This run uses the ASAP7 PDK with modified .lib files. The gates' delay, capacitance and power values were changed, so the results differ from those of the original ASAP7. The other PDK files (.lef, .gds, wire RC) are unchanged.

## src/rtl/bus_xfer_ctrl.sv

```systemverilog
// bus_xfer_ctrl
// Transfer controller behind the 3-master round-robin arbiter. It takes the
// arbiter's one-hot grant and slave select and routes the granted master's
// request to one of two slaves. It runs a single-beat req/ready handshake and
// returns the read data with a one-hot completion strobe. It also drives the
// ack level back to the arbiter, which treats the falling edge of ack as done.
// Optional build macro XFER_TIMEOUT_EN: adds an 8-bit REQ-state timeout. When
// it expires, the transfer is forced to complete with err=1 and all-ones read
// data.
module bus_xfer_ctrl #(
   parameter int AW      = 8,
   parameter int DW      = 32,
   parameter int GAP_CYC = 3,
   parameter int TIMEOUT = 16
) (
   input  logic          clk,
   input  logic          rst,
   input  logic [2:0]    gnt,
   input  logic [1:0]    sel,
   input  logic [2:0]    m_req,
   input  logic [2:0]    m_we,
   input  logic [AW-1:0] m_addr0,
   input  logic [AW-1:0] m_addr1,
   input  logic [AW-1:0] m_addr2,
   input  logic [DW-1:0] m_wdata0,
   input  logic [DW-1:0] m_wdata1,
   input  logic [DW-1:0] m_wdata2,
   output logic [DW-1:0] m_rdata,
   output logic [2:0]    m_rvalid,
   output logic [1:0]    s_req,
   output logic          s_we,
   output logic [AW-1:0] s_addr,
   output logic [DW-1:0] s_wdata,
   input  logic [1:0]    s_ready,
   input  logic [DW-1:0] s_rdata0,
   input  logic [DW-1:0] s_rdata1,
   output logic          ack,
   output logic          err
);

   typedef enum logic [1:0] {IDLE, REQ, DONE, GAP} state_t;

   // Last GAP-counter value before returning to IDLE.
   localparam logic [3:0] GAP_LAST = 4'(GAP_CYC - 1);

   // Reject out-of-range configurations at elaboration.
   if (GAP_CYC < 1 || GAP_CYC > 15) begin : g_bad_gap
      $error("bus_xfer_ctrl: GAP_CYC must be in 1..15");
   end
   if (TIMEOUT < 2 || TIMEOUT > 255) begin : g_bad_timeout
      $error("bus_xfer_ctrl: TIMEOUT must be in 2..255");
   end

   state_t        state;
   logic [2:0]    mst_oh;      // granted master, latched at start
   logic          slv;         // selected slave index, latched at start
   logic [3:0]    gap_cnt;

   logic          gnt_ok;
   logic          sel_ok;
   logic          g_req;
   logic          g_we;
   logic [AW-1:0] g_addr;
   logic [DW-1:0] g_wdata;
   logic [DW-1:0] slv_rdata;

`ifdef XFER_TIMEOUT_EN
   localparam logic [7:0] TO_LAST = 8'(TIMEOUT - 1);
   logic [7:0]    to_cnt;
`endif

   // Decode the grant and mux the granted master's address and write data.
   always_comb begin
      // NOTE: every always_comb output gets a default first, so no path can leave it unassigned and infer a latch.
      gnt_ok  = 1'b1;
      g_addr  = m_addr0;
      g_wdata = m_wdata0;
      case (gnt)
         3'b001: ;
         3'b010: begin
            g_addr  = m_addr1;
            g_wdata = m_wdata1;
         end
         3'b100: begin
            g_addr  = m_addr2;
            g_wdata = m_wdata2;
         end
         default: gnt_ok = 1'b0;
      endcase
   end

   // With a one-hot grant, masking picks out exactly the granted master's bit.
   assign g_req     = |(m_req & gnt);
   assign g_we      = |(m_we & gnt);
   assign sel_ok    = (sel == 2'b01) || (sel == 2'b10);
   assign slv_rdata = slv ? s_rdata1 : s_rdata0;

   // Transfer FSM. All outputs are registered, and strobes default low each cycle.
   always_ff @(posedge clk or negedge rst) begin
      // NOTE: sequential state uses non-blocking assignments only, so every register samples pre-edge values.
      if (!rst) begin
         state    <= IDLE;
         mst_oh   <= '0;
         slv      <= 1'b0;
         gap_cnt  <= '0;
         ack      <= 1'b0;
         err      <= 1'b0;
         s_req    <= '0;
         s_we     <= 1'b0;
         s_addr   <= '0;
         s_wdata  <= '0;
         m_rdata  <= '0;
         m_rvalid <= '0;
`ifdef XFER_TIMEOUT_EN
         to_cnt   <= '0;
`endif
      end else begin
         err      <= 1'b0;
         m_rvalid <= '0;
         case (state)
            IDLE: begin
               if (gnt_ok && sel_ok && g_req) begin
                  mst_oh  <= gnt;
                  slv     <= sel[1];
                  s_req   <= sel;
                  s_we    <= g_we;
                  s_addr  <= g_addr;
                  s_wdata <= g_wdata;
                  ack     <= 1'b1;
`ifdef XFER_TIMEOUT_EN
                  to_cnt  <= '0;
`endif
                  state   <= REQ;
               end else if (gnt_ok && sel == 2'b11) begin
                  err <= 1'b1;
               end
            end
            REQ: begin
               // Only the selected slave's ready counts. Data is captured for writes too.
               if (s_ready[slv]) begin
                  m_rdata  <= slv_rdata;
                  s_req    <= '0;
                  s_we     <= 1'b0;
                  m_rvalid <= mst_oh;
                  state    <= DONE;
               end
`ifdef XFER_TIMEOUT_EN
               else if (to_cnt == TO_LAST) begin
                  m_rdata  <= '1;
                  err      <= 1'b1;
                  s_req    <= '0;
                  s_we     <= 1'b0;
                  m_rvalid <= mst_oh;
                  state    <= DONE;
               end
               if (to_cnt != 8'hFF) to_cnt <= to_cnt + 8'd1;
`endif
            end
            DONE: begin
               // The arbiter takes this ack fall as command-done.
               ack     <= 1'b0;
               gap_cnt <= '0;
               state   <= GAP;
            end
            GAP: begin
               // Grants are ignored here to cover the arbiter's registered done lag.
               if (gap_cnt == GAP_LAST) state <= IDLE;
               else if (gap_cnt != 4'hF) gap_cnt <= gap_cnt + 4'd1;
            end
            default: state <= IDLE;
         endcase
      end
   end

endmodule
```

## config.mk

```make
export PLATFORM = asap7
export DESIGN_NAME = bus_xfer_ctrl
export DESIGN_NICKNAME = d
export VERILOG_FILES = /design/src/rtl/bus_xfer_ctrl.sv
export SDC_FILE = /design/constraint.sdc
export NUM_CORES = 1
export LEC_CHECK = 0
export BUFFER_PORTS_ARGS = -buffer_cell BUFx4_ASAP7_75t_R
export CORE_MARGIN = 1
export CORE_UTILIZATION = 33
export CORNER = TC
export DETAILED_ROUTE_END_ITERATION = 7
export GPL_TIMING_DRIVEN = 1
export HOLD_SLACK_MARGIN = 6.0
export PLACE_DENSITY = 0.58
export SLEW_MARGIN = 10
export SYNTH_ARGS = -nofsm -noshare
export SYNTH_HDL_FRONTEND = slang
export SYNTH_SLANG_ARGS = --single-unit
export TC_NLDM_LIB_FILES = /design/modified/asap7sc7p5t_AO_RVT_TT_nldm_211120.lib /design/modified/asap7sc7p5t_INVBUF_RVT_TT_nldm_220122.lib /design/modified/asap7sc7p5t_OA_RVT_TT_nldm_211120.lib /design/modified/asap7sc7p5t_SIMPLE_RVT_TT_nldm_211120.lib /design/modified/asap7sc7p5t_SEQ_RVT_TT_nldm_220123.lib
```

## constraint.sdc

```tcl
# times in ps, capacitances in fF
create_clock -name clk -period 420 [get_ports clk]
set_input_delay 42 -clock clk [delete_from_list [all_inputs] [get_ports clk]]
set_output_delay 42 -clock clk [all_outputs]
set_load 3 [all_outputs]
```

## asap7_excerpts/config.mk

```make
# Some lines of asap7/config.mk
# A value set with ?= is a default, which the design's own settings replace.
export DONT_USE_CELLS          = *x1p*_ASAP7* *xp*_ASAP7*
export DONT_USE_CELLS          += SDF* ICG*
export MIN_ROUTING_LAYER       ?= M2
export MIN_CLK_ROUTING_LAYER   ?= M4
export MAX_ROUTING_LAYER       ?= M7
```

## asap7_excerpts/tech.lef

```lef
# Some lines of asap7/lef/asap7_tech_1x_201209.lef
LAYER M1
  TYPE ROUTING ;
  DIRECTION VERTICAL ;
  PITCH 0.036 ;
  WIDTH 0.018 ;
END M1
LAYER M2
  TYPE ROUTING ;
  DIRECTION HORIZONTAL ;
  WIDTH 0.018 ;
  PITCH 0.045 0.036 ;
END M2
LAYER M3
  TYPE ROUTING ;
  DIRECTION VERTICAL ;
  PITCH 0.036 ;
  WIDTH 0.018 ;
END M3
LAYER M4
  TYPE ROUTING ;
  DIRECTION HORIZONTAL ;
  PITCH 0.048 ;
  WIDTH 0.024 ;
END M4
LAYER M5
  TYPE ROUTING ;
  DIRECTION VERTICAL ;
  PITCH 0.048 ;
  WIDTH 0.024 ;
END M5
LAYER M6
  TYPE ROUTING ;
  DIRECTION HORIZONTAL ;
  PITCH 0.064 ;
  WIDTH 0.032 ;
END M6
LAYER M7
  TYPE ROUTING ;
  DIRECTION VERTICAL ;
  PITCH 0.064 ;
  WIDTH 0.032 ;
  TYPE ROUTING ;
  DIRECTION VERTICAL ;
END M7
# Some lines of asap7/lef/asap7sc7p5t_28_R_1x_220121a.lef
SITE asap7sc7p5t
  CLASS CORE ;
  SIZE 0.054 BY 0.270 ;
END asap7sc7p5t
```

## asap7_excerpts/setRC.tcl

```tcl
# Some lines of asap7/setRC.tcl
# kohm/um and fF/um, for estimates until the routed wires are extracted.
set_layer_rc -layer M2 -resistance 4.62311E-02 -capacitance 1.84542E-01
set_layer_rc -layer M3 -resistance 3.63251E-02 -capacitance 1.53955E-01
set_layer_rc -layer M4 -resistance 2.03083E-02 -capacitance 1.89434E-01
set_layer_rc -layer M5 -resistance 1.93005E-02 -capacitance 1.71593E-01
set_layer_rc -layer M6 -resistance 1.18619E-02 -capacitance 1.76146E-01
set_layer_rc -layer M7 -resistance 1.25311E-02 -capacitance 1.47030E-01
set_wire_rc -signal -resistance 3.23151E-02 -capacitance 1.73323E-01
set_wire_rc -clock -resistance 5.13971E-02 -capacitance 1.44549E-01
```

## asap7_excerpts/modified/cells.lib

```liberty
/* Modified .lib (not the original ASAP7 values) */
/* Excerpt of the modified library that the flow read. Cells: for some kinds of gate, the type with
   the most total area after synthesis of run 1. It also covers part of the worst setup path after
   synthesis of run 1. Delay tables are given for some arcs of that path, cut to the rows and
   columns near its slews and loads. Where several tables fit an arc's edges, the slowest sets its
   delay; tables that set no delay on this path are left out. Further tables are examples, with
   their first few index points only. Units and nominal conditions, the same in each file, are given
   once. Other cells, attributes and tables are omitted. */
/* /design/modified/asap7sc7p5t_AO_RVT_TT_nldm_211120.lib (modified) */
library (asap7sc7p5t_AO_RVT_TT_nldm_211120) {
  delay_model : table_lookup;
  capacitive_load_unit (1,ff);
  leakage_power_unit : "1pW";
  time_unit : "1ps";
  voltage_unit : "1V";
  nom_voltage : 0.7;
  lu_table_template (delay_template_7x7_x1) {
    variable_1 : input_net_transition;
    variable_2 : total_output_net_capacitance;
  }
  power_lut_template (power_template_7x7_x1) {
    variable_1 : input_transition_time;
    variable_2 : total_output_net_capacitance;
  }
  cell (AO21x1_ASAP7_75t_R) {
    area : 0.08748;
    leakage_power () {
      value : 67.9465;
    }
    pin (Y) {
      direction : output;
      function : "(A1 * A2) + (B)";
      timing () {
        related_pin : "A1";
        timing_sense : positive_unate;
        timing_type : combinational;
        cell_rise (delay_template_7x7_x1) {
          index_1 ("20, 40, 80, 160");
          index_2 ("0.72, 1.44, 2.88, 5.76, 11.52");
          values ( \
            "28.201, 32.8609, 41.333, 57.5768, 89.6716", \
            "32.7229, 37.4624, 46.0792, 62.4578, 94.555", \
            "39.0148, 43.8964, 52.6471, 69.0782, 101.444", \
            "47.7326, 52.8692, 61.7392, 78.1903, 110.42" \
          );
        }
      }
      internal_power () {
        related_pin : "B";
        when : "(!A1 * !A2)";
        rise_power (power_template_7x7_x1) {
          index_1 ("5, 10");
          index_2 ("0.72, 1.44, 2.88");
          values ( \
            "0.0970291, 0.100921, 0.104107", \
            "0.0930355, 0.0967075, 0.100011" \
          );
        }
      }
    }
    pin (A1) {
      direction : input;
      capacitance : 0.67835;
    }
    pin (A2) {
      direction : input;
      capacitance : 0.695424;
    }
    pin (B) {
      direction : input;
      capacitance : 0.696299;
    }
  }
}
/* /design/modified/asap7sc7p5t_INVBUF_RVT_TT_nldm_220122.lib (modified) */
library (asap7sc7p5t_INVBUF_RVT_TT_nldm_211120) {
  lu_table_template (delay_template_7x7_x1) {
    variable_1 : input_net_transition;
    variable_2 : total_output_net_capacitance;
  }
  cell (BUFx2_ASAP7_75t_R) {
    area : 0.0729;
    leakage_power () {
      value : 99.591;
    }
    pin (Y) {
      direction : output;
      function : "A";
    }
    pin (A) {
      direction : input;
      capacitance : 0.657163;
    }
  }
  cell (BUFx3_ASAP7_75t_R) {
    area : 0.08748;
    pin (Y) {
      direction : output;
      function : "A";
      timing () {
        related_pin : "A";
        timing_sense : positive_unate;
        timing_type : combinational;
        cell_rise (delay_template_7x7_x1) {
          index_1 ("20, 40, 80");
          index_2 ("5.76, 11.52, 23.04");
          values ( \
            "43.1376, 55.6179, 80.2053", \
            "51.7272, 64.3648, 88.9259", \
            "63.293, 75.9403, 100.547" \
          );
        }
      }
    }
    pin (A) {
      direction : input;
      capacitance : 0.774396;
    }
  }
  cell (INVx1_ASAP7_75t_R) {
    area : 0.04374;
    leakage_power () {
      value : 40.927;
    }
    pin (Y) {
      direction : output;
      function : "!A";
    }
    pin (A) {
      direction : input;
      capacitance : 0.706718;
    }
  }
  cell (INVx2_ASAP7_75t_R) {
    area : 0.05832;
    pin (Y) {
      direction : output;
      function : "!A";
      timing () {
        related_pin : "A";
        timing_sense : negative_unate;
        timing_type : combinational;
        cell_rise (delay_template_7x7_x1) {
          index_1 ("40, 80");
          index_2 ("2.88, 5.76, 11.52");
          values ( \
            "28.3177, 39.2138, 55.8363", \
            "38.4121, 53.7214, 75.9553" \
          );
        }
      }
    }
    pin (A) {
      direction : input;
      capacitance : 1.3598;
    }
  }
}
/* /design/modified/asap7sc7p5t_OA_RVT_TT_nldm_211120.lib (modified) */
library (asap7sc7p5t_OA_RVT_TT_nldm_211120) {
  lu_table_template (delay_template_7x7_x1) {
    variable_1 : input_net_transition;
    variable_2 : total_output_net_capacitance;
  }
  power_lut_template (power_template_7x7_x1) {
    variable_1 : input_transition_time;
    variable_2 : total_output_net_capacitance;
  }
  cell (OA21x2_ASAP7_75t_R) {
    area : 0.10206;
    leakage_power () {
      value : 158.262;
    }
    pin (Y) {
      direction : output;
      function : "(A1 * B) + (A2 * B)";
      timing () {
        related_pin : "B";
        timing_sense : positive_unate;
        timing_type : combinational;
        when : "(A1 * !A2)";
        cell_rise (delay_template_7x7_x1) {
          index_1 ("10, 20, 40");
          index_2 ("1.44, 2.88");
          values ( \
            "25.0085, 29.0154", \
            "27.5033, 31.5037", \
            "31.9318, 35.9808" \
          );
        }
      }
      internal_power () {
        related_pin : "B";
        when : "(!A1 * A2)";
        rise_power (power_template_7x7_x1) {
          index_1 ("5, 10");
          index_2 ("1.44, 2.88");
          values ( \
            "0.16305, 0.17093", \
            "0.159574, 0.167216" \
          );
        }
      }
    }
    pin (A1) {
      direction : input;
      capacitance : 0.554684;
    }
    pin (A2) {
      direction : input;
      capacitance : 0.584891;
    }
    pin (B) {
      direction : input;
      capacitance : 0.572654;
    }
  }
}
/* /design/modified/asap7sc7p5t_SIMPLE_RVT_TT_nldm_211120.lib (modified) */
library (asap7sc7p5t_SIMPLE_RVT_TT_nldm_211120) {
  lu_table_template (delay_template_7x7_x1) {
    variable_1 : input_net_transition;
    variable_2 : total_output_net_capacitance;
  }
  cell (AND2x2_ASAP7_75t_R) {
    area : 0.08748;
    leakage_power () {
      value : 161.769;
    }
    pin (Y) {
      direction : output;
      function : "(A * B)";
      timing () {
        related_pin : "A";
        timing_sense : positive_unate;
        timing_type : combinational;
        cell_rise (delay_template_7x7_x1) {
          index_1 ("5, 10");
          index_2 ("1.44, 2.88, 5.76");
          values ( \
            "24.7232, 29.2821, 37.2029", \
            "26.2643, 30.8095, 38.7608" \
          );
        }
      }
    }
    pin (A) {
      direction : input;
      capacitance : 0.584824;
    }
    pin (B) {
      direction : input;
      capacitance : 0.63685;
    }
  }
  cell (NAND2x1_ASAP7_75t_R) {
    area : 0.08748;
    leakage_power () {
      value : 69.339;
    }
    pin (Y) {
      direction : output;
      function : "(!A) + (!B)";
      timing () {
        related_pin : "A";
        timing_sense : negative_unate;
        timing_type : combinational;
        cell_rise (delay_template_7x7_x1) {
          index_1 ("5, 10");
          index_2 ("0.72, 1.44, 2.88");
          values ( \
            "12.0374, 15.4759, 22.1824", \
            "14.0273, 17.5786, 24.2628" \
          );
        }
      }
    }
    pin (A) {
      direction : input;
      capacitance : 1.20802;
    }
    pin (B) {
      direction : input;
      capacitance : 1.2082;
    }
  }
  cell (NOR2x1_ASAP7_75t_R) {
    area : 0.08748;
    leakage_power () {
      value : 56.6233;
    }
    pin (Y) {
      direction : output;
      function : "(!A * !B)";
      timing () {
        related_pin : "A";
        timing_sense : negative_unate;
        timing_type : combinational;
        cell_rise (delay_template_7x7_x1) {
          index_1 ("5, 10");
          index_2 ("0.72, 1.44, 2.88");
          values ( \
            "10.7305, 13.9744, 20.3647", \
            "12.469, 15.7384, 22.162" \
          );
        }
      }
    }
    pin (A) {
      direction : input;
      capacitance : 1.00136;
    }
    pin (B) {
      direction : input;
      capacitance : 1.01718;
    }
  }
  cell (OR4x1_ASAP7_75t_R) {
    area : 0.10206;
    leakage_power () {
      value : 82.609;
    }
    pin (Y) {
      direction : output;
      function : "(A) + (B) + (C) + (D)";
      timing () {
        related_pin : "A";
        timing_sense : positive_unate;
        timing_type : combinational;
        cell_rise (delay_template_7x7_x1) {
          index_1 ("5, 10");
          index_2 ("0.72, 1.44");
          values ( \
            "13.4965, 16.5622", \
            "15.1914, 18.2426" \
          );
        }
      }
    }
    pin (A) {
      direction : input;
      capacitance : 0.81676;
    }
    pin (B) {
      direction : input;
      capacitance : 0.756041;
    }
    pin (C) {
      direction : input;
      capacitance : 0.750454;
    }
    pin (D) {
      direction : input;
      capacitance : 0.777108;
    }
  }
  cell (TIEHIx1_ASAP7_75t_R) {
    area : 0.04374;
    leakage_power () {
      value : 0.780381;
    }
    pin (H) {
      direction : output;
      function : "1";
    }
  }
  cell (XOR2x2_ASAP7_75t_R) {
    area : 0.16038;
    leakage_power () {
      value : 174.685;
    }
    pin (Y) {
      direction : output;
      function : "(A * !B) + (!A * B)";
      timing () {
        related_pin : "A";
        timing_sense : positive_unate;
        timing_type : combinational;
        when : "!B";
        cell_rise (delay_template_7x7_x1) {
          index_1 ("5, 10");
          index_2 ("1.44, 2.88, 5.76");
          values ( \
            "18.5898, 21.7426, 27.1459", \
            "19.5633, 22.7139, 28.1172" \
          );
        }
      }
    }
    pin (A) {
      direction : input;
      capacitance : 0.948462;
    }
    pin (B) {
      direction : input;
      capacitance : 1.00119;
    }
  }
}
/* /design/modified/asap7sc7p5t_SEQ_RVT_TT_nldm_220123.lib (modified) */
library (asap7sc7p5t_SEQ_RVT_TT_nldm_220123) {
  lu_table_template (delay_template_7x7) {
    variable_1 : input_net_transition;
    variable_2 : total_output_net_capacitance;
  }
  power_lut_template (passive_power_template_7x1) {
    variable_1 : input_transition_time;
  }
  cell (DFFASRHQNx1_ASAP7_75t_R) {
    area : 0.37908;
    leakage_power () {
      value : 294.326;
    }
    pin (QN) {
      direction : output;
      function : "IQN";
      timing () {
        related_pin : "CLK";
        timing_sense : non_unate;
        timing_type : rising_edge;
        cell_fall (delay_template_7x7) {
          index_1 ("5, 10");
          index_2 ("2.88, 5.76");
          values ( \
            "71.9212, 86.2905", \
            "73.7716, 88.1407" \
          );
        }
      }
    }
    pin (CLK) {
      direction : input;
      capacitance : 0.541592;
      internal_power () {
        when : "(!D * !RESETN * !SETN * !QN)";
        rise_power (passive_power_template_7x1) {
          index_1 ("5, 10");
          values ( \
            "0.261674, 0.258826" \
          );
        }
      }
    }
    pin (D) {
      direction : input;
      capacitance : 0.657164;
    }
    pin (RESETN) {
      direction : input;
      capacitance : 0.865554;
    }
    pin (SETN) {
      direction : input;
      capacitance : 1.26296;
    }
    ff (IQN,IQNN) {
      clear : "!SETN";
      clocked_on : "CLK";
      next_state : "!D";
      preset : "!RESETN";
    }
  }
}
```

# results with the modified .lib
Word-level counts from Yosys, hierarchy flattened. Index checks and enable logic that the tools add are counted.

Register bits after elaboration: 90. Input port bits: 199. Output and inout port bits: 80. Word-level logic and storage cells: 75.

$add $sub $neg: 1. Order comparisons: 1. Equality and inequality tests: 16. Multiplexer cells: 26. Bitwise logic cells: 2. Reduce and logical (&&, ||, !) cells: 17.

Operator list (number): $pmux W32 S2 (1); $mux W32 (1); $pmux W8 S2 (1); $mux W2 (5); $ne A2 B2 Y1 const B (5); $mux W1 (9); $reduce_and A3 Y1 (3); $reduce_or A3 Y1 (3); $eq A2 B2 Y1 const B (4); $mux W4 (2); $pmux W2 S4 (1); $pmux W4 S2 (1); $and A3 B3 Y3 (2); $mux W3 (2); $reduce_and A2 Y1 (3); $reduce_bool A2 Y1 (3); $add A4 B1 Y4 const B (1); $eq A2 B1 Y1 const B (2); $eq A4 B2 Y1 const B (1); $ne A4 B4 Y1 const B (1); $pmux W1 S2 (2); $pmux W2 S2 (1); $eq A3 B1 Y1 const B (1); $eq A3 B2 Y1 const B (1); 5 further kinds (7).

Logic depth before layout (Yosys ltp). Gate-level depths: netlist of run 1.

Depth in word-level cells: 7. Gate-level depth with buffers: 7. Mapped depth without buffers: 4.

Worst setup path before layout of run 1. No wires, ideal clock.

Path type: flip-flop to flip-flop. Start: register slv. End: register m_rdata[13]. Setup time: 21.1 ps. Arrival time: 341.8 ps. Data required time: 398.9 ps. Setup slack: 57.0 ps. Cell stages (with the launch flop): 7. Buffers on the path: 2. Clock period less this slack: 363.0 ps. Path through: DFFASRHQNx1 > INVx2 > AO21x1 > BUFx3 > BUFx3 > AO21x1 > OA21x2.

Word-level cells in the longest chain between the ends: 3. Elaborated cells on any way between the ends: 4. Classes of those cells: 3 x mux; 1 x reduce/logical.

Ends and longest elaborated chain: start: declaration (line 56) `logic slv;`; start signal: assignment (line 124) `slv <= sel[1];`; $mux W1 (implied by the code) (2 in series) (line 140) `if (s_ready[slv]) begin`; $reduce_and A2 Y1 (no line); end signal: assignment (line 141) `m_rdata <= slv_rdata;`; end: declaration (line 28) `output logic [DW-1:0] m_rdata,`.

Parallel ways exist; a longest one is shown, timed or not. The select of a mux whose other input is x is not followed. A chain may end at the register's enable or synchronous reset.

Worst setup path in the final report of run 1.
Start: register state[0]. End: register m_rdata[17].

Word-level cells in the longest chain between the ends: 2.

Ends and longest elaborated chain: start: declaration (line 54) `state_t state;`; start signal: assignment (line 102) `state <= IDLE;`; start signal: assignment (line 133) `state <= REQ;`; start signal: assignment (line 145) `state <= DONE;`; $eq A2 B1 Y1 (line 120) `case (state)`; $reduce_and A2 Y1 (no line).

Every way passes these cells.

The excerpt's cells in the synthesized netlist of run 1.
Cells by type: DFFASRHQNx1 (number 90, area 34.117 µm²); AO21x1 (number 151, area 13.209 µm²); OA21x2 (number 75, area 7.654 µm²); OR4x1 (number 40, area 4.082 µm²); INVx1 (number 89, area 3.893 µm²); BUFx2 (number 49, area 3.572 µm²); AND2x2 (number 39, area 3.412 µm²); BUFx3 (number 10, area 0.875 µm²); NOR2x1 (number 6, area 0.525 µm²); XOR2x2 (number 2, area 0.321 µm²); NAND2x1 (number 3, area 0.262 µm²); INVx2 (number 2, area 0.117 µm²); TIEHIx1 (number 1, area 0.044 µm²); other types (19) (number 124, area 16.169 µm²); total (number 681, area 88.253 µm²).

Worst setup path after synthesis of run 1, arc by arc. No wires, ideal clock.

Path type: flip-flop to flip-flop. Clock arrival at the launching flip-flop: 0.0 ps.

Arc by arc: DFFASRHQNx1 (arc CLK->QN, edge in and out rise->fall, slew at the input 0.0 ps, load capacitance 5.61 fF, arc delay 83.7 ps); INVx2 (arc A->Y, edge in and out fall->rise, slew at the input 59.3 ps, load capacitance 4.68 fF, arc delay 41.4 ps); AO21x1 (arc A1->Y, edge in and out rise->rise, slew at the input 48.4 ps, load capacitance 3.30 fF, arc delay 49.8 ps); BUFx3 (arc A->Y, edge in and out rise->rise, slew at the input 46.8 ps, load capacitance 7.17 fF, arc delay 56.8 ps); BUFx3 (arc A->Y, edge in and out rise->rise, slew at the input 41.3 ps, load capacitance 6.78 fF, arc delay 54.4 ps); AO21x1 (arc A1->Y, edge in and out rise->rise, slew at the input 39.3 ps, load capacitance 0.57 fF, arc delay 31.6 ps); OA21x2 (arc B->Y, edge in and out rise->rise, slew at the input 15.5 ps, load capacitance 0.66 fF, arc delay 24.2 ps).

Arrival time: 341.8 ps. Data required time: 398.9 ps. Setup slack: 57.0 ps.

# results with the modified .lib
==> out/qor.yml, run 1 <==
rsz0062_at_grt: "no"
yosysUniqueCellTypes: 32
drv_cap: 0
clk_latency_ps: 118
core_sq_um: 264.2
ioPinCount: 279
tightestPinTransition_ps: 196.9
synth-seq-area-share_pct: 38.66
vias: 8170
die-area_sq_um: 336.8
finalHoldViolCount: 0
drive_above_1_share_pct: 55.05
setup_viol_count_final: 0
initial_core_util_pct: 33.41
grt.overflow.total: 0
wl_per_cell_microns: 2.260
portBuffers: 278
power.density_mw_per_mm2: 11360
slowest_delay_ps: 86
maxSlewViolCount: 0
wl_m4_microns: 351
drt_wl_total_mm: 2.734
hpwlAfterDp_mm: 1.992
path_class: "flop to flop"
antenna_cells: 0
cp.arrival_ps: 479
netlist_area_sq_um: 88.25
firstDrtPassIters: 4
cts_root_buf: "BUFx4"
worstPathCellList: "INVx1, AND2x2, NAND2x1, BUFx6f, OA21x2"
drc_errors: 0
htree_num_levels: 3
synthCells: 681
die_h_microns: 18.35
clkTransAtPathRegs_ps: 50
grt_pass1_wl_mm: 4.200
fin_tns_setup_ps: 0
synth_largest_area_cell: "DFFASRHQNx1"
end_kind: "flop"
highest_layer: "M5"
synth_top_area_share_pct: 38.66
period_needed_ps: 380.1
syn_avg_cell_area_sq_um: 0.1296
routed_via_density: 6.752
power_leakage_nw: 82.36
tritoncts: "done"
clock-sinks: 90
ant_nets: 0
max-vdd-ir-drop_mv: 3.749
grt_pass1_vias: 7726
nets: 1284
cp_max_fo: 32
status: "complete, no violations"
fin_skew_ps: 8.429
m2_length_mm: 1.074
drt_iter0_drc: 177
hp-class: "input pin to flop"
fp-row-count: 60
max_slew_margin_pct: 38.47
area_delta_synth_final_pct: 45.05
cts_buffer_depth: 2
cts_made_buffers: 9
period_share_pct: 90.49
die_w_microns: 18.35
max_freq_mhz: 2631
critPathRequiredTime_ps: 519
gr-usage-all-layers_pct: 9.609
synth_area_leaders: "DFFASRHQNx1 39%, AO21x1 15%, OA21x2 8.7%, OA22x2 6.8%, OA211x2 5.6%"
ys_ff_latch: 90
place.gp.congestion: 0.5415
ys_warn_count: 1
final_util_pct: 48.45
wl_m3_mm: 1.200
grt_max_degree: 45
cp-start-kind: "flop"
crit_slowest_cell: "DFFASRHQNx1"
[critical path, delay by kind of cell, from the launching register on]
kind	cells	cell delay, ps
and+or+nand+nor	2	129
DFF	1	86
buffers and inverters	2	97
AOI/OAI and AO/OA	1	39
[stage by stage]
stage	area, sq um	setup slack (ps)	hold slack [ps]	total power [mW]	instances
finish	128.0	39.93	11.11	1.454	1210
global route	128.0	28.07	6.593	1.513	1210
CTS	127.4	10.48	6.031	1.466	1202
detailed placement	121.5	18.36	75.09	1.309	1130
global placement	121.5	27.14	75.29	1.307	1130
floorplan	92.15	57.05	19.36	1.062	770
[metal layers]
metal  track usage [%]  up-vias
M1                   -     3122
M2               22.54     4383
M3               17.37      550
M4               4.859      115
M5               2.812        0
M6                   0        0
M7                   0        -
[flip-flops by register name, indices dropped and copies added, names as in the netlist]
name and flops:
gap_cnt 4, m_rvalid 3, state 2, ack 1, s_req 2, m_rdata 32
s_wdata 32, slv 1, mst_oh 3, s_we 1, err 1, s_addr 8
[kinds of logic (layout without fill, tap and decap cells)]
| kind of cell | count (synthesis) | after routing | share of synthesized area (%) |
|---|---|---|---|
| AOI/OAI and AO/OA | 328 | 328 | 38.99 |
| DFF | 90 | 90 | 38.66 |
| and+or+nand+nor | 101 | 101 | 10.84 |
| xor gates and xnor gates | 2 | 2 | 0.3635 |
| buffers and inverters | 159 | 479 | 11.10 |
| other | 1 | 90 | 0.04956 |
[Yosys cell counts]
cell type      n
AO21x1       151
OA22x2        41
AOI21x1        7
AO22x1         1
BUFx6f         5
BUFx2         49
NOR2x1         6
XOR2x2         2
OAI22x1        1
NAND2x2        1
AO222x2        2
OR2x2          4
AND2x2        39
OAI21x1        2
AND3x1         5
NAND2x1        3
OA211x2       42
AND2x4         1
OR4x1         40
BUFx3         10
INVx2          2
AOI22x1        2
AOI221x1       2
OA21x2        75
TIEHIx1        1
OR3x1          1
AND5x1         1
BUFx4f         3
BUFx12f        1
AO221x1        2
DFFASRHQNx1   90
INVx1         89
[power breakdown]
group / leakage [nW] / internal (mW) / switching (mW) / total [mW]
Combinational: 64.2 / 0.403 / 0.430 / 0.833
Clock: 1.56 / 0.0443 / 0.106 / 0.150
Sequential: 16.6 / 0.419 / 0.0513 / 0.471
Total: 82.4 / 0.867 / 0.588 / 1.45
[final cells by class]
type,count,area (sq um)
clock inverter,5,0.4520
tie,90,3.937
inverter,91,4.053
clock buffer,11,1.268
sequential,90,34.12
tap,120,3.499
multi-input combinational,431,44.31
fill,1423,136.2
timing repair buffer,372,36.38
[path summary, 6_finish.rpt]
path | start | endpoint | slack (ps) | cells past startpoint
min in group asynchronous | rst | s_wdata[5] | 29 | 4
max | state[0] | m_rdata[17] | 40 | 5
min | s_rdata0[15] | m_rdata[15] | 11 | 4
max reg2reg | state[0] | m_rdata[17] | 40 | 5
max in group asynchronous | rst | m_rdata[23] | 326 | 4
min reg2reg | mst_oh[1] | m_rvalid[1] | 66 | 1
[placed cells by master, fill, tap and decap left out, types with 7 or more instances in the layout]
master / count
TIEHIx1: 90
AND2x2: 39
INVx1: 87
DFFASRHQNx1: 90
AOI21x1: 7
BUFx2: 62
OA22x2: 41
OA211x2: 42
AO21x1: 150
OR4x1: 40
BUFx4: 286
BUFx3: 21
BUFx6f: 10
OA21x2: 75
[timing repair]
item                                    CTS  global route
hold buffers                             56             7
endpoints found under the setup margin    0            31
setup buffers                             0             1
endpoints found under the hold margin    81             7
(Power assumes the default switching activity.)
==> run 2: changes to the inputs <==
- ABC_AREA: unset -> 1
- CAP_MARGIN: unset -> 15
# results with the modified .lib
==> out/qor.yml, run 2 <==
cp_max_fo: 41  # +28%
final_area_sq_um: 131.8  # +3.0%
place.gp.congestion: 0.5383  # -0.59%
wl_per_cell_microns: 1.737  # -23%
period_share_pct: 91.74  # +1.2 points
hpwlAfterDp_mm: 1.723  # -14%
cts_root_buf: "BUFx4"
fp-row-count: 58  # -3.3%
slowest_delay_ps: 74  # -11 ps
routed_via_density: 5.690  # -16%
tritoncts: "done"
synth-seq-area-share_pct: 40.75  # +2.1 points
area_delta_synth_final_pct: 57.44
rsz0062_at_grt: "no"
power.density_mw_per_mm2: 10730  # -5.5%
r2r_slack_ps: 35  # -5 ps
die_w_microns: 17.93  # -2.3%
final_cell_mix: "286 x BUFx4, 175 x INVx1, 170 x BUFx2"
htree_num_levels: 3  # unchanged
max-vdd-ir-drop_mv: 4.074  # +8.7%
ys.flop_type: "DFFASRHQNx1"
drive_above_1_share_pct: 44.18  # -11 points
maxSlewViolCount: 0  # unchanged
grt_pass1_wl_mm: 3.621  # -14%
reg_top3: "m_rdata: 32 flops, s_wdata: 32 flops, s_addr: 8 flops"
clk_latency_ps: 118  # about the same
hp-class: "input pin to flop"
nets: 1389  # +8.2%
critPathRequiredTime_ps: 519  # about the same
wl_m3_microns: 992  # -17%
place_area_sq_um: 117.7  # -3.2%
synthCells: 665  # -2.3%
cp-startpoint: "state[1]"
drt_wl_total_mm: 2.277  # -17%
gr-usage-all-layers_pct: 8.688  # -0.92 points
crit_buf_inv: 3  # +1
grt_max_degree: 43  # -4.4%
tightestPinTransition_ps: 207.0  # +10.05 ps
worst_path_most_repeated_cell: "OAI21x1"
ioPinCount: 279  # unchanged
setup_viol_count_final: 0  # unchanged
yosysMostFrequentCell: "INVx1"
clock-sinks: 90  # unchanged
finalHoldViolCount: 0  # unchanged
cp-start-kind: "flop"
synth_largest_area_cell: "DFFASRHQNx1"
cts_setup_buffers: 0  # unchanged
m2_length_microns: 886  # -18%
end_kind: "flop"
syn_avg_cell_area_sq_um: 0.1259  # -2.8%
portBuffers: 278  # unchanged
grt_pass1_vias: 7326  # -5.2%
cp_top_family: "buffers and inverters"
yosysUniqueCellTypes: 23  # -28%
rr_startpoint: "state[1]"
worstPathCellList: "BUFx3, AND2x2, OAI21x1, NOR2x2, INVx4, OAI21x1, BUFx2"
synth_area_leaders: "DFFASRHQNx1 41%, OAI21x1 14%, INVx1 9.2%, OAI22x1 7.0%, AO21x1 6.9%"
ys_warn_count: 1  # unchanged
period_needed_ps: 385.3  # +5.227 ps
antenna_cells: 0  # unchanged
wl_m4_microns: 300  # -15%
die-area_sq_um: 321.4  # -4.6%
synth-async-reset-ratio_pct: 100.0  # unchanged
grt.overflow.total: 0  # unchanged
ant_nets: 0  # unchanged
crit_slowest_cell: "DFFASRHQNx1"
synth_top_area_share_pct: 40.75  # +2.1 points
drv_cap: 0  # unchanged
synthTopCellsByCount: "177 x INVx1, 97 x OAI21x1, 90 x DFFASRHQNx1"
cp.arrival_ps: 485  # +6 ps
drc_errors: 0  # unchanged
final_util_pct: 53.03  # +4.6 points
clkTransAtPathRegs_ps: 51  # about the same
drt_iter0_drc: 90  # -49%
worstHoldStart: "m_wdata1[23]"
status: "complete, no violations"
cts_made_buffers: 9  # unchanged
fin_skew_ps: 8.428  # -0.001030 ps
core_sq_um: 248.6  # -5.9%
layout_commonest_cell: "BUFx4"
firstDrtPassIters: 4  # unchanged
vias: 7460  # -8.7%
ys_ff_latch: 90  # unchanged
path_class: "flop to flop"
initial_core_util_pct: 33.68  # +0.27 points
power_leakage_nw: 80.95  # -1.7%
max_slew_margin_pct: 35.33  # -3.1 points
netlist_area_sq_um: 83.73  # -5.1%
max_freq_mhz: 2595  # -1.4%
cts_buffer_depth: 2  # unchanged
fin_tns_setup_ps: 0  # unchanged
die_h_microns: 17.93  # -2.3%
run 2: cell count changes after synthesis, sizes merged, moves of 38 or more:
cell | before | now
OA211 | 42 | 0
OR4 | 40 | 2
INV | 91 | 178
NOR2 | 6 | 47
OAI21 | 2 | 97
OA21 | 75 | 1
OA22 | 41 | 0
OAI22 | 1 | 40
AO21 | 151 | 66
run 2: kinds of logic (layout without fill, tap and decap cells):
family | count (synthesis) | count (layout) | synth area share, %
AND/OR/NAND/NOR | 108 | 108 | 11.49
buffers and inverters | 218 | 659 | 13.93
flip-flops | 90 | 90 | 40.75
XOR/XNOR | 3 | 3 | 0.5746
other | 1 | 90 | 0.05224
AO/OA/AOI/OAI | 245 | 245 | 33.21
run 2: worst paths after layout:
check / end / depth (start not counted)
hold reg to reg: m_rvalid[2] / 1
hold / removal: s_wdata[23] / 6
min in group asynchronous: gap_cnt[2] / 4
setup / recovery: s_wdata[16] / 7
setup reg to reg: s_wdata[16] / 7
max in group asynchronous: m_rdata[12] / 4
run 2: tightest hold or removal path, cell delays in order:
cell	delay (ps)
BUFx4	35
INVx1	15
OAI22x1	11
AOI21x1	12
BUFx2	30
OAI21x1	10
run 2: what timing repair did:
action,in CTS,in global routing
hold buffers,166,4
resized for setup,0,0
hold endpoints to repair,103,3
run 2: metrics by stage:
step	power, mW	setup WS (ps)	instances	hold WS [ps]
floorplan	1.023	56.30	754	19.36
global placement	1.257	41.87	1125	62.76
detailed placement	1.259	41.31	1125	63.48
CTS	1.426	41.33	1307	6.209
global route	1.479	20.60	1311	6.096
finish	1.415	34.70	1311	10.30
run 2: metal layers:
| layer | vias up | part of all wire (%) | GRT usage (%) |
|---|---|---|---|
| M7 | - | 0 | 0 |
| M1 | 3036 | - | - |
| M3 | 428 | 44 | 15.71 |
| M5 | 0 | 4.3 | 2.658 |
| M2 | 3880 | 39 | 20.02 |
| M4 | 116 | 13 | 4.658 |
| M6 | 0 | 0 | 0 |
run 2: area by class of cell:
class | count | area, sq um
clock inverters | 7 | 0.8456
fillers | 1372 | 116.8
well taps | 116 | 3.383
multi-input cells | 356 | 37.91
inverters | 178 | 7.873
flip-flops and latches | 90 | 34.12
repair buffers | 465 | 42.85
clock buffers | 9 | 0.9185
tie cells | 90 | 3.937
run 2: where the power goes:
group	total, mW	switching [mW]	internal (mW)
logic	0.817	0.473	0.345
clock network	0.145	0.108	0.0366
registers	0.452	0.0699	0.382
total	1.41	0.651	0.764
==> run 3: changes to the inputs <==
- CORE_UTILIZATION: 33 -> 30
- PLACE_DENSITY: 0.58 -> 0.54
# results with the modified .lib
==> out/qor.yml, run 3 (same netlist as run 2, synthesis figures left out) <==
tightestPinTransition_ps: 240.4  # +33.44 ps
layout_commonest_cell: "BUFx4"
fin_tns_setup_ps: 0  # unchanged
cp-start-kind: "flop"
gr-usage-all-layers_pct: 8.040  # -0.65 points
worstPathCellList: "BUFx3, AND2x2, OAI21x1, NOR2x2, INVx4, OAI21x1, BUFx2"
end_kind: "flop"
rsz0062_at_grt: "no"
highest_layer: "M5"
clkTransAtPathRegs_ps: 55  # +3 ps
layout_setup_ws_ps: 28.81  # -5.894 ps
max-vdd-ir-drop_mv: 4.975  # +22%
grt_pass1_vias: 7381  # +0.75%
crit_slowest_cell: "DFFASRHQNx1"
setup_viol_count_final: 0  # unchanged
die_w_microns: 18.71  # +4.3%
drt_iter0_drc: 105  # +17%
vias: 7459  # -0.013%
wl_m3_microns: 927  # -6.6%
r2r_slack_ps: 29  # -6 ps
firstDrtPassIters: 4  # unchanged
period_share_pct: 93.14  # +1.4 points
cts_buffer_depth: 2  # unchanged
grt.overflow.total: 0  # unchanged
final_util_pct: 49.15  # -3.9 points
grt_max_degree: 43  # unchanged
status: "complete, no violations"
period_needed_ps: 391.2  # +5.894 ps
portBuffers: 278  # unchanged
grt_pass1_wl_mm: 3.644  # +0.64%
cts_root_buf: "BUFx4"
ff2ff_path_depth: 7  # unchanged
fin_skew_ps: 8.592  # +0.1636 ps
area_delta_synth_final_pct: 60.79
cp-startpoint: "state[1]"
cp.arrival_ps: 491  # +6 ps
slowest_delay_ps: 75  # about the same
hold_depth: 6  # unchanged
cts_made_buffers: 9  # unchanged
power.density_mw_per_mm2: 10770  # +0.38%
max_slew_margin_pct: 24.88  # -10 points
m2_length_microns: 901  # +1.7%
finalPower_mw: 1.450  # +2.5%
cp_max_fo: 41  # unchanged
nets: 1410  # +1.5%
dp_slack_ps: 38.33  # -2.973 ps
rr_startpoint: "state[1]"
clk_latency_ps: 119  # +2 ps
worstHoldStart: "m_wdata1[19]"
drt_wl_total_mm: 2.262  # -0.66%
finalHoldViolCount: 0  # unchanged
wl_m4_microns: 337  # +12%
place.gp.congestion: 0.5352  # -0.58%
maxSlewViolCount: 0  # unchanged
drive_above_1_share_pct: 45.15  # +0.96 points
path_class: "flop to flop"
tritoncts: "done"
ant_nets: 0  # unchanged
core_sq_um: 273.9  # +10%
drc_errors: 0  # unchanged
antenna_cells: 0  # unchanged
hpwlAfterDp_mm: 1.735  # +0.73%
routed_via_density: 5.575  # -2.0%
max_freq_mhz: 2556  # -1.5%
die-area_sq_um: 349.9  # +8.9%
worst_path_most_repeated_cell: "OAI21x1"
fp-row-count: 61  # +5.2%
initial_core_util_pct: 30.57  # -3.1 points
reg_top3: "m_rdata: 32 flops, s_wdata: 32 flops, s_addr: 8 flops"
critPathRequiredTime_ps: 519  # about the same
clock-sinks: 90  # unchanged
final_cell_mix: "286 x BUFx4, 192 x BUFx2, 175 x INVx1"
power_leakage_nw: 82.83  # +2.3%
drv_cap: 0  # unchanged
wl_per_cell_microns: 1.691  # -2.7%
hp-class: "input pin to flop"
htree_num_levels: 3  # unchanged
ioPinCount: 279  # unchanged
die_h_microns: 18.71  # +4.3%
## run 3: critical path: cells and delay by family (launching register included)
family	cells	cell delay (ps)
buf+inv	3	148
flops	1	75
compound gates	2	61
simple gates	2	55
## run 3: power by group
part	internal (mW)	total, mW	switching [mW]	leakage [nW]
clock network	0.0414	0.160	0.119	1.66
registers	0.383	0.451	0.0685	15.1
logic	0.359	0.839	0.480	66.1
## run 3: layer usage
metal / vias to the layer above / GRT usage (%)
M6: 0 / 0
M5: 0 / 2.419
M3: 412 / 13.83
M1: 3078 / -
M7: - / 0
M2: 3859 / 18.83
M4: 110 / 4.944
## run 3: worst paths after layout
kind                                to
max                         s_wdata[6]
min                        s_wdata[19]
max reg2reg                 s_wdata[6]
min reg2reg                        ack
min in group asynchronous          err
max in group asynchronous  m_rdata[20]
## run 3: stage by stage
stage,cells,hold slack [ps],cell area (sq um)
5_1_grt,1338,6.112,134.6
6_report,1338,8.842,134.6
3_3_place_gp,1130,62.79,118.1
3_5_place_dp,1130,63.35,118.1
2_1_floorplan,754,19.36,87.63
4_1_cts,1333,6.085,134.3
## run 3: layout make-up
cell class              count  area, sq um
inverters                 178        7.873
fillers                  1524        139.3
multi-input cells         356        37.91
tie cells                  90        3.937
clock buffers               9       0.9185
well taps                 122        3.558
flip-flops and latches     90        34.12
repair buffers            486        44.66
clock inverters             7        1.662
## run 3: timing repair
item | CTS | global route
resized for setup | 0 | 0
setup buffers | 0 | 0
hold endpoints to repair | 109 | 5
setup endpoints to repair | 0 | 0
hold buffers | 187 | 5
